**src/rtl/inst_fetch_queue_pkg.sv**
```systemverilog
// Shared opcode constants and fetch FSM state type for the instruction fetch queue.
package inst_fetch_queue_pkg;

  localparam logic [6:0] OP_JAL    = 7'b1101111;
  localparam logic [6:0] OP_JALR   = 7'b1100111;
  localparam logic [6:0] OP_BRANCH = 7'b1100011;

  typedef enum logic [1:0] {
    FETCH,
    WAIT_MEM,
    DROP
  } fetch_state_e;

endpackage

```
**src/rtl/inst_fetch_queue_fetch_predecode.sv**
```systemverilog
// Combinational control-flow predecode: classifies a fetched word and extracts J/B immediates.
module fetch_predecode
  import inst_fetch_queue_pkg::*;
(
  input  logic [31:0] inst_i,
  output logic        is_jal_o,
  output logic        is_br_o,
  output logic        is_jalr_o,
  output logic [31:0] imm_j_o,
  output logic [31:0] imm_b_o
);

  assign is_jal_o  = (inst_i[6:0] == OP_JAL);
  assign is_br_o   = (inst_i[6:0] == OP_BRANCH);
  assign is_jalr_o = (inst_i[6:0] == OP_JALR);

  assign imm_j_o = {{12{inst_i[31]}}, inst_i[19:12], inst_i[20], inst_i[30:21], 1'b0};
  assign imm_b_o = {{20{inst_i[31]}}, inst_i[7], inst_i[30:25], inst_i[11:8], 1'b0};

endmodule

```
**src/rtl/inst_fetch_queue.sv**
```systemverilog
// Instruction fetch unit: PC generation, icache lookup with memctrl fallback, BHT-guided
// predecode and a DEPTH-entry dispatch queue with stale-response drop after flush.
module inst_fetch_queue
  import inst_fetch_queue_pkg::*;
#(
  parameter int unsigned DEPTH     = 32,
  parameter int unsigned PTR_W     = $clog2(DEPTH),
  parameter int unsigned BHT_IDX_W = 12,
  parameter logic [31:0] RESET_PC  = 32'h0
) (
  input  logic                 clk,
  input  logic                 rst,
  input  logic                 rdy,
  input  logic                 flush,
  input  logic [31:0]          flush_pc,
  output logic [31:0]          ic_addr,
  input  logic                 ic_hit,
  input  logic [31:0]          ic_inst,
  output logic                 ic_fill_en,
  output logic [31:0]          ic_fill_addr,
  output logic [31:0]          ic_fill_data,
  output logic                 mem_req,
  output logic [31:0]          mem_addr,
  input  logic                 mem_ready,
  input  logic [31:0]          mem_inst,
  output logic [BHT_IDX_W-1:0] bht_idx,
  input  logic                 bht_taken,
  output logic                 dq_valid,
  input  logic                 dq_ready,
  output logic [31:0]          dq_inst,
  output logic [31:0]          dq_pc,
  output logic [31:0]          dq_pred_pc,
  output logic                 dq_pred_taken,
  output logic [PTR_W:0]       count
);

  fetch_state_e     state_q, state_d;
  logic [31:0]      pc_q, pc_d;
  logic [PTR_W-1:0] head_q, head_d, tail_q, tail_d;
  logic [PTR_W:0]   count_q, count_d;
  logic             mem_req_q, mem_req_d;
  logic [31:0]      mem_addr_q, mem_addr_d;

  logic [31:0] inst_q    [DEPTH];
  logic [31:0] pc_mem_q  [DEPTH];
  logic [31:0] pred_pc_q [DEPTH];
  logic        taken_q   [DEPTH];

  logic        push_en, pop_en, full;
  logic [31:0] push_word, pc_plus4, pred_pc, next_pc;
  logic        pred_taken;
  logic        is_jal, is_br, is_jalr;
  logic [31:0] imm_j, imm_b;

  // The pushed word comes from the icache in FETCH and from memctrl otherwise.
  assign push_word = (state_q == FETCH) ? ic_inst : mem_inst;
  assign full      = (count_q == (PTR_W + 1)'(DEPTH));
  assign dq_valid  = (count_q != '0);
  assign pc_plus4  = pc_q + 32'd4;

  fetch_predecode u_predecode (
    .inst_i    (push_word),
    .is_jal_o  (is_jal),
    .is_br_o   (is_br),
    .is_jalr_o (is_jalr),
    .imm_j_o   (imm_j),
    .imm_b_o   (imm_b)
  );

  always_comb begin
    pred_pc    = pc_plus4;
    pred_taken = 1'b0;
    unique case ({is_jal, is_br, is_jalr})
      3'b100: begin
        pred_pc    = pc_q + imm_j;
        pred_taken = 1'b1;
      end
      3'b010: begin
        pred_pc    = pc_q + imm_b;
        pred_taken = bht_taken;
      end
      default: begin
        pred_pc    = pc_plus4;
        pred_taken = 1'b0;
      end
    endcase
    next_pc = pred_taken ? pred_pc : pc_plus4;
  end

  always_comb begin
    state_d    = state_q;
    pc_d       = pc_q;
    head_d     = head_q;
    tail_d     = tail_q;
    count_d    = count_q;
    mem_req_d  = mem_req_q;
    mem_addr_d = mem_addr_q;
    push_en    = 1'b0;
    pop_en     = 1'b0;
    if (rdy) begin
      pop_en = dq_valid && dq_ready && !flush;
      unique case (state_q)
        FETCH: begin
          if (!flush && !full) begin
            if (ic_hit) begin
              push_en = 1'b1;
            end else begin
              mem_addr_d = pc_q;
              mem_req_d  = 1'b1;
              state_d    = WAIT_MEM;
            end
          end
        end
        WAIT_MEM: begin
          if (mem_ready) begin
            push_en   = !flush;
            mem_req_d = 1'b0;
            state_d   = FETCH;
          end else if (flush) begin
            state_d = DROP;
          end
        end
        DROP: begin
          if (mem_ready) begin
            mem_req_d = 1'b0;
            state_d   = FETCH;
          end
        end
        default: state_d = FETCH;
      endcase

      if (flush) begin
        head_d  = '0;
        tail_d  = '0;
        count_d = '0;
        pc_d    = flush_pc;
      end else begin
        if (push_en) begin
          pc_d   = next_pc;
          tail_d = tail_q + PTR_W'(1);
        end
        if (pop_en) begin
          head_d = head_q + PTR_W'(1);
        end
        unique case ({push_en, pop_en})
          2'b10:   count_d = count_q + (PTR_W + 1)'(1);
          2'b01:   count_d = count_q - (PTR_W + 1)'(1);
          default: count_d = count_q;
        endcase
      end
    end
  end

  always_ff @(posedge clk) begin
    if (rst) begin
      state_q    <= FETCH;
      pc_q       <= RESET_PC;
      head_q     <= '0;
      tail_q     <= '0;
      count_q    <= '0;
      mem_req_q  <= 1'b0;
      mem_addr_q <= '0;
    end else begin
      state_q    <= state_d;
      pc_q       <= pc_d;
      head_q     <= head_d;
      tail_q     <= tail_d;
      count_q    <= count_d;
      mem_req_q  <= mem_req_d;
      mem_addr_q <= mem_addr_d;
    end
  end

  always_ff @(posedge clk) begin
    if (push_en) begin
      inst_q[tail_q]    <= push_word;
      pc_mem_q[tail_q]  <= pc_q;
      pred_pc_q[tail_q] <= pred_pc;
      taken_q[tail_q]   <= pred_taken;
    end
  end

  // Fill on every memctrl response, including ones discarded after a flush.
  assign ic_fill_en   = rdy && mem_ready && (state_q != FETCH);
  assign ic_fill_addr = ic_fill_en ? mem_addr_q : '0;
  assign ic_fill_data = ic_fill_en ? mem_inst : '0;

  assign ic_addr  = pc_q;
  assign bht_idx  = pc_q[BHT_IDX_W+1:2];
  assign mem_req  = mem_req_q;
  assign mem_addr = mem_addr_q;
  assign count    = count_q;

  assign dq_inst       = dq_valid ? inst_q[head_q]    : '0;
  assign dq_pc         = dq_valid ? pc_mem_q[head_q]  : '0;
  assign dq_pred_pc    = dq_valid ? pred_pc_q[head_q] : '0;
  assign dq_pred_taken = dq_valid ? taken_q[head_q]   : 1'b0;

endmodule
```
**config.mk**
```make
export PLATFORM = asap7
export DESIGN_NAME = inst_fetch_queue
export DESIGN_NICKNAME = d
export VERILOG_FILES = /design/src/rtl/inst_fetch_queue_pkg.sv /design/src/rtl/inst_fetch_queue_fetch_predecode.sv /design/src/rtl/inst_fetch_queue.sv
export SDC_FILE = /design/constraint.sdc
export NUM_CORES = 2
export LEC_CHECK = 0
export ABC_AREA = 0
export BUFFER_PORTS_ARGS = -buffer_cell BUFx2_ASAP7_75t_R
export CELL_PAD_IN_SITES_DETAIL_PLACEMENT = 0
export CELL_PAD_IN_SITES_GLOBAL_PLACEMENT = 1
export CORE_MARGIN = 1
export CORE_UTILIZATION = 54
export CORNER = BC
export CTS_CLUSTER_SIZE = 10
export DETAILED_ROUTE_END_ITERATION = 6
export PLACE_DENSITY_LB_ADDON = 0.1
export SETUP_SLACK_MARGIN = 40.0
export SLEW_MARGIN = 20
export SYNTH_ARGS = -nofsm -noshare
export SYNTH_HDL_FRONTEND = slang
export SYNTH_SLANG_ARGS = --single-unit
export TNS_END_PERCENT = 10
```
**constraint.sdc**
```tcl
# times in ps, capacitances in fF
create_clock -name clk -period 814 [get_ports clk]
set_input_delay 40.7 -clock clk [delete_from_list [all_inputs] [get_ports clk]]
set_output_delay 40.7 -clock clk [all_outputs]
set_load 5 [all_outputs]
```
* Word level (Yosys, flattened, before mapping)
Memory sizes are Yosys's and may differ from the RTL's. A register that Yosys moved wholly into a read port is not among the register bits.
Index checks and enable logic that the tools add are counted.
** Storage, ports and cells
- Flip-flop bits (word level) :: 83
- Logic and storage cells :: 99
- Output and inout port bits :: 246
- Input bits :: 104
- Bits in writable memories :: 3104
- Memories :: 4
** Cells by class
- $add $sub $neg :: 7
- Equality and inequality tests :: 15
- Mux-type cells :: 44
- Bitwise logic cells :: 1
- Reductions and logical operators :: 21
** Memory list
- inst_q :: depth 32, bits a word 32, read ports 1, clocked after memory_dff 1, wr ports 1, RTL line inst_fetch_queue.sv:44 : logic [31:0] inst_q [DEPTH];
- pc_mem_q :: depth 32, bits a word 32, read ports 1, clocked after memory_dff 1, wr ports 1, RTL line inst_fetch_queue.sv:45 : logic [31:0] pc_mem_q [DEPTH];
- pred_pc_q :: depth 32, bits a word 32, read ports 1, clocked after memory_dff 1, wr ports 1, RTL line inst_fetch_queue.sv:46 : logic [31:0] pred_pc_q [DEPTH];
- taken_q :: depth 32, bits a word 1, read ports 1, clocked after memory_dff 1, wr ports 1, RTL line inst_fetch_queue.sv:47 : logic taken_q [DEPTH];
** Operators with widths (count)
- $mux W32 :: 9
- $add A32 B32 Y32 :: 2
- $pmux W32 S2 :: 1
- $mux W5 :: 12
- $add A32 B3 Y32 const B :: 1
- $eq A7 B7 Y1 const B :: 3
- $pmux W6 S2 :: 1
- $mux W1 :: 11
- $add A5 B1 Y5 const B :: 2
- $mux W2 :: 5
- $reduce_and A5 Y1 :: 2
- $reduce_bool A2 Y1 :: 4
- $add A6 B1 Y6 const B :: 1
- $eq A6 B6 Y1 const B :: 1
- $mux W6 :: 1
- $pmux W1 S2 :: 3
- $pmux W2 S3 :: 1
- $reduce_and A2 Y1 :: 3
- $reduce_bool A6 Y1 :: 1
- $sub A6 B1 Y6 const B :: 1
- $logic_and A1 B1 Y1 :: 5
- $eq A2 B1 Y1 const B :: 2
- $eq A2 B2 Y1 const B :: 2
- $ne A2 B1 Y1 const B :: 2
- other kinds (10) :: 12

* Depth between registers and ports, before layout
- Word-level depth :: 9
- Mapped depth :: 17

* Cells and area by module
From an unflattened synthesis, not the netlist that was laid out.
** Second synthesis, totals
- Cell total of the unflattened synthesis :: 18387
- Area, all modules :: 2284.992 µm²
** By module, submodules not included
- inst_fetch_queue :: instances 1, area each 2279.714 µm², cells each 18315, seq. area each 930.787 µm²
- fetch_predecode :: instances 1, area each 5.278 µm², cells each 72, seq. area each 0.000 µm²

* Worst setup path after synthesis
OpenSTA, ideal clock, no wires.
- Path type :: flip-flop to flip-flop
- Start point :: register state_q[1]
- End point :: memory pred_pc_q[24][27]
- Clock period less this slack :: 416.7 ps
- Path buffers :: 5
- Data arrival time :: 401.6 ps
- Setup slack :: 397.3 ps
- Cell stages (with the launch flop) :: 18
- Library setup time :: 15.2 ps
- Cell sequence :: DFFHQNx1 > BUFx2 > AND3x1 > AO21x1 > BUFx2 > NOR2x1 > BUFx2 > BUFx2 > AO21x1 > AO21x1 > OAI21x1 > AND3x1 > AND2x2 > AO221x1 > XNOR2x2 > AO211x2 > BUFx2 > AO31x2
** Between the ends
- Cells in the longest elaborated chain, start to end :: 6
- Elaborated cells on any way between the ends :: 16
- Classes of those cells :: 2 x add/sub; 6 x eq/ne; 7 x mux; 1 x reduce/logical
** Ends and longest elaborated chain
- start: declaration :: RTL line inst_fetch_queue.sv:37 : fetch_state_e state_q, state_d;
- start signal: assignment :: RTL line inst_fetch_queue.sv:164 : state_q <= state_d;
- branches (longest 6 deep; another with $add A32 B32 Y32)
- end: declaration :: RTL line inst_fetch_queue.sv:46
Several ways; the timed one is not identified. The select of a mux whose other input is x is not followed.

* Worst setup path after layout
- Start point :: register state_q[0]
- End point :: memory pred_pc_q[21][28]
The elaborated chain is that of the path after synthesis.

==> impl_metrics.ini <==
[worst_setup_path]
cp_cell_sequence = BUFx3, NAND2x2, BUFx3, OR3x1, AOI211x1, BUFx3, NAND2x1, AO221x1, AO211x2, AO31x2, OA31x2, OA21x2, XNOR2x2, OAI21x1, BUFx3, OA21x2
cp_data_required_time_ps = 907
path_common_cell = BUFx3
r2r_setup_slack_ps = 148
start_kind = flop
cp.arrival_ps = 759
slowest_stage = NAND2x1
path_class = flop to flop
cp_max_fo = 43
crit_path_end_kind = flop
cpPeakStageDelay_ps = 61

[synthesis]
seq_area_frac_synth_pct = 40.91
synth_cells = 18088
synth_largest_area_cell = DFFHQNx1
synthArstFlopShare_pct = 0
synth.avg_cell_area_um2 = 0.1245
synthTopCellsByArea = DFFHQNx1, OA21x2, NAND2x1
synth-seq-cells = 3160
synthDistinctLibCells = 39
synth_ff_type = DFFHQNx1
yosys.area.top_type_share_pct = 40.91
syn-cell-area_mm2 = 0.002252
yosys_warnings = 1
syn_nets = 18194

[sta]
fmaxAchievable_ghz = 1.502
skew_ps = 18.14
min_period_over_period_pct = 81.81
holdWs_ps = 24.21
setup_slack_ps = 148.0
fin_tns_setup_ps = 0
finalHoldViolations = 0
layout_min_cycle_time_ps = 666.0
worst_pin_slew_ps = 297.1
maxSlewHeadroom_pct = 7.169
setup_viol = 0
slew_violations = 0
rsz0062_at_grt = no

[placed_design]
postPlaceCellArea_mm2 = 0.002209
io_buffers = 349
place_congestion = 0.6362
dp_hpwl_um = 41470
place_worst_setup_slack_ps = 183.4
dp_cells = 17728

[cells_and_area]
fin_nets = 17808
nFillCells = 22163
diodes = 0
utilization_pct = 57.86
area_delta_synth_final_pct = 6.527
stdcell_count = 18453
stdcell_area_mm2 = 0.002399
drive_gt1_share_pct = 36.64

[clock_tree]
htree_levels = 5
cts_max_path_buffers = 4
cts.sinks = 3160
cts_buffers = 353
cts_setup_buffers = 0
clk_pin_slew_ps = 11
cts_resized = 0
worstSkewPairLatency_ps = 117
cts_root_buf = BUFx16f
cts_tree = built

[floorplan]
row_count = 238
dieArea_mm2 = 0.004433
start_util_pct = 54.31
io_pins = 350
die_x_um = 66.58
coreArea_mm2 = 0.004147
chipHeight_um = 66.58

[global_route]
grt_pass1_wl_um = 95280
grtUsageTotal_pct = 18.04
grt_start_max_net_pins = 137
grt_pass1_vias = 138409
overflow = 0

[power]
switching_share_pct = 21.48
combPwrFrac_pct = 8.9
seqPwrFrac_pct = 39.0
p_per_area_mw_per_mm2 = 6683
power.internal_mw = 12.59
leakage_nw = 1849
p_total_mw = 16.03
clockPowerShare_pct = 52.0
p_switching_mw = 3.444
irDropWorstVdd_uv = 4207

[drt]
ant_nets = 0
wl_um = 69660
drt_iter0_drc = 3794
avgViaCountPerCell = 9.146
first_pass_iters = 5
post-route-drc-count = 0
post_drt_wl_per_cell_um = 3.775
num_vias = 168764

[outcome]
status = finished, final reports clean

[min_path]
worstHoldPathType = input pin to flop

[job]
cap_violations = 0
-- worst paths after layout --
check	start	endpoint	cells after the start
worst max register to register	state_q[0]$_SDFFE_PP0P_	pred_pc_q[21][28]$_DFFE_PP_	16
worst max-delay path	state_q[0]$_SDFFE_PP0P_	pred_pc_q[21][28]$_DFFE_PP_	16
worst min-delay path	flush_pc[18]	ic_addr[18]$_SDFFE_PP0P_	7
worst min register to register	inst_q[11][5]$_DFFE_PP_	inst_q[11][5]$_DFFE_PP_	1
-- synthesized netlist by cell type, types with 73 or more instances --
library cell and number:
AND2x2 1116, AND3x1 334, AO21x1 2445, AOI21x1 134
BUFx2 1808, DFFHQNx1 3160, INVx1 965, NAND2x1 3012
NOR2x1 462, OA211x2 861, OA21x2 2750, OAI21x1 82
OR2x2 110, OR3x1 521, XNOR2x2 73
-- power groups by stage --
stage               Sequential, mW  Clock (mW)  Combinational, mW
finish                        6.26        8.34               1.43
global route                  6.26        8.55               1.47
floorplan                     6.39           0               1.17
CTS                           6.26        8.34               1.41
global placement              6.42           0               1.37
detailed placement            6.42           0               1.38
-- worst max-delay path, delay by kind of cell, from the launching register on --
kind / cells / cell delay [ps]
AO/OA/AOI/OAI: 8 / 211
buffers and inverters: 4 / 170
AND/OR/NAND/NOR: 3 / 130
flip-flops: 1 / 33
XOR/XNOR: 1 / 27
-- state kept, by name, summed over array words and instances (netlist names), 6 cells and up, named ones only --
name,count
count,6
mem_addr,32
inst_q,1024
ic_addr,32
taken_q,32
pred_pc_q,992
pc_mem_q,1024
-- layout make-up --
type | instances | area, µm² | area share (%)
Clock buffer | 370 | 154.7 | 6.448
Clock inverter | 20 | 5.074 | 0.2115
Multi-Input combinational cell | 12146 | 1158 | 48.28
Tap cell | 716 | 20.88 | 0.8702
Timing Repair Buffer | 1076 | 96.36 | 4.016
Sequential cell | 3160 | 921.6 | 38.41
Inverter | 965 | 42.35 | 1.765
-- kinds of logic after synthesis --
logic type	after synthesis	synth area share, %
adder cells (fa/ha/maj)	10	0.06474
AO/OA/AOI/OAI	6430	28.77
buffers and inverters	2782	7.761
flip-flops	3160	40.91
XOR/XNOR	77	0.5483
AND/OR/NAND/NOR	5629	21.94
-- what timing repair did --
item,CTS,global route
setup endpoints to repair,0,0
hold buffers,310,0
hold endpoints to repair,371,0
-- layer usage --
metal	wire, µm	part of all wire (%)	vias to the layer above	global-route usage [%]
M7	7	0.010	-	0.007432
M6	54	0.078	4	0.04419
M5	1932	2.8	58	3.140
M4	9336	13	1372	5.711
M3	32830	47	12205	36.27
M2	25500	37	95859	43.00
M1	-	-	59266	-
-- placed cells by master (no fill, tap or decap), types with 73 or more instances in the layout --
cell,Yosys,routed
DFFHQNx1,3160,3155
NAND2x1,3012,2992
OA21x2,2750,2750
AO21x1,2445,2445
AND2x2,1116,1115
INVx1,965,960
OA211x2,861,861
BUFx2,1808,668
OR3x1,521,515
NOR2x1,462,458
BUFx24,0,328
AND3x1,334,323
BUFx3,9,290
AOI21x1,134,134
OR2x2,110,100
BUFx6f,0,99
OAI21x1,82,82
XNOR2x2,73,73
No activity file was read; power rests on OpenSTA's default activity.
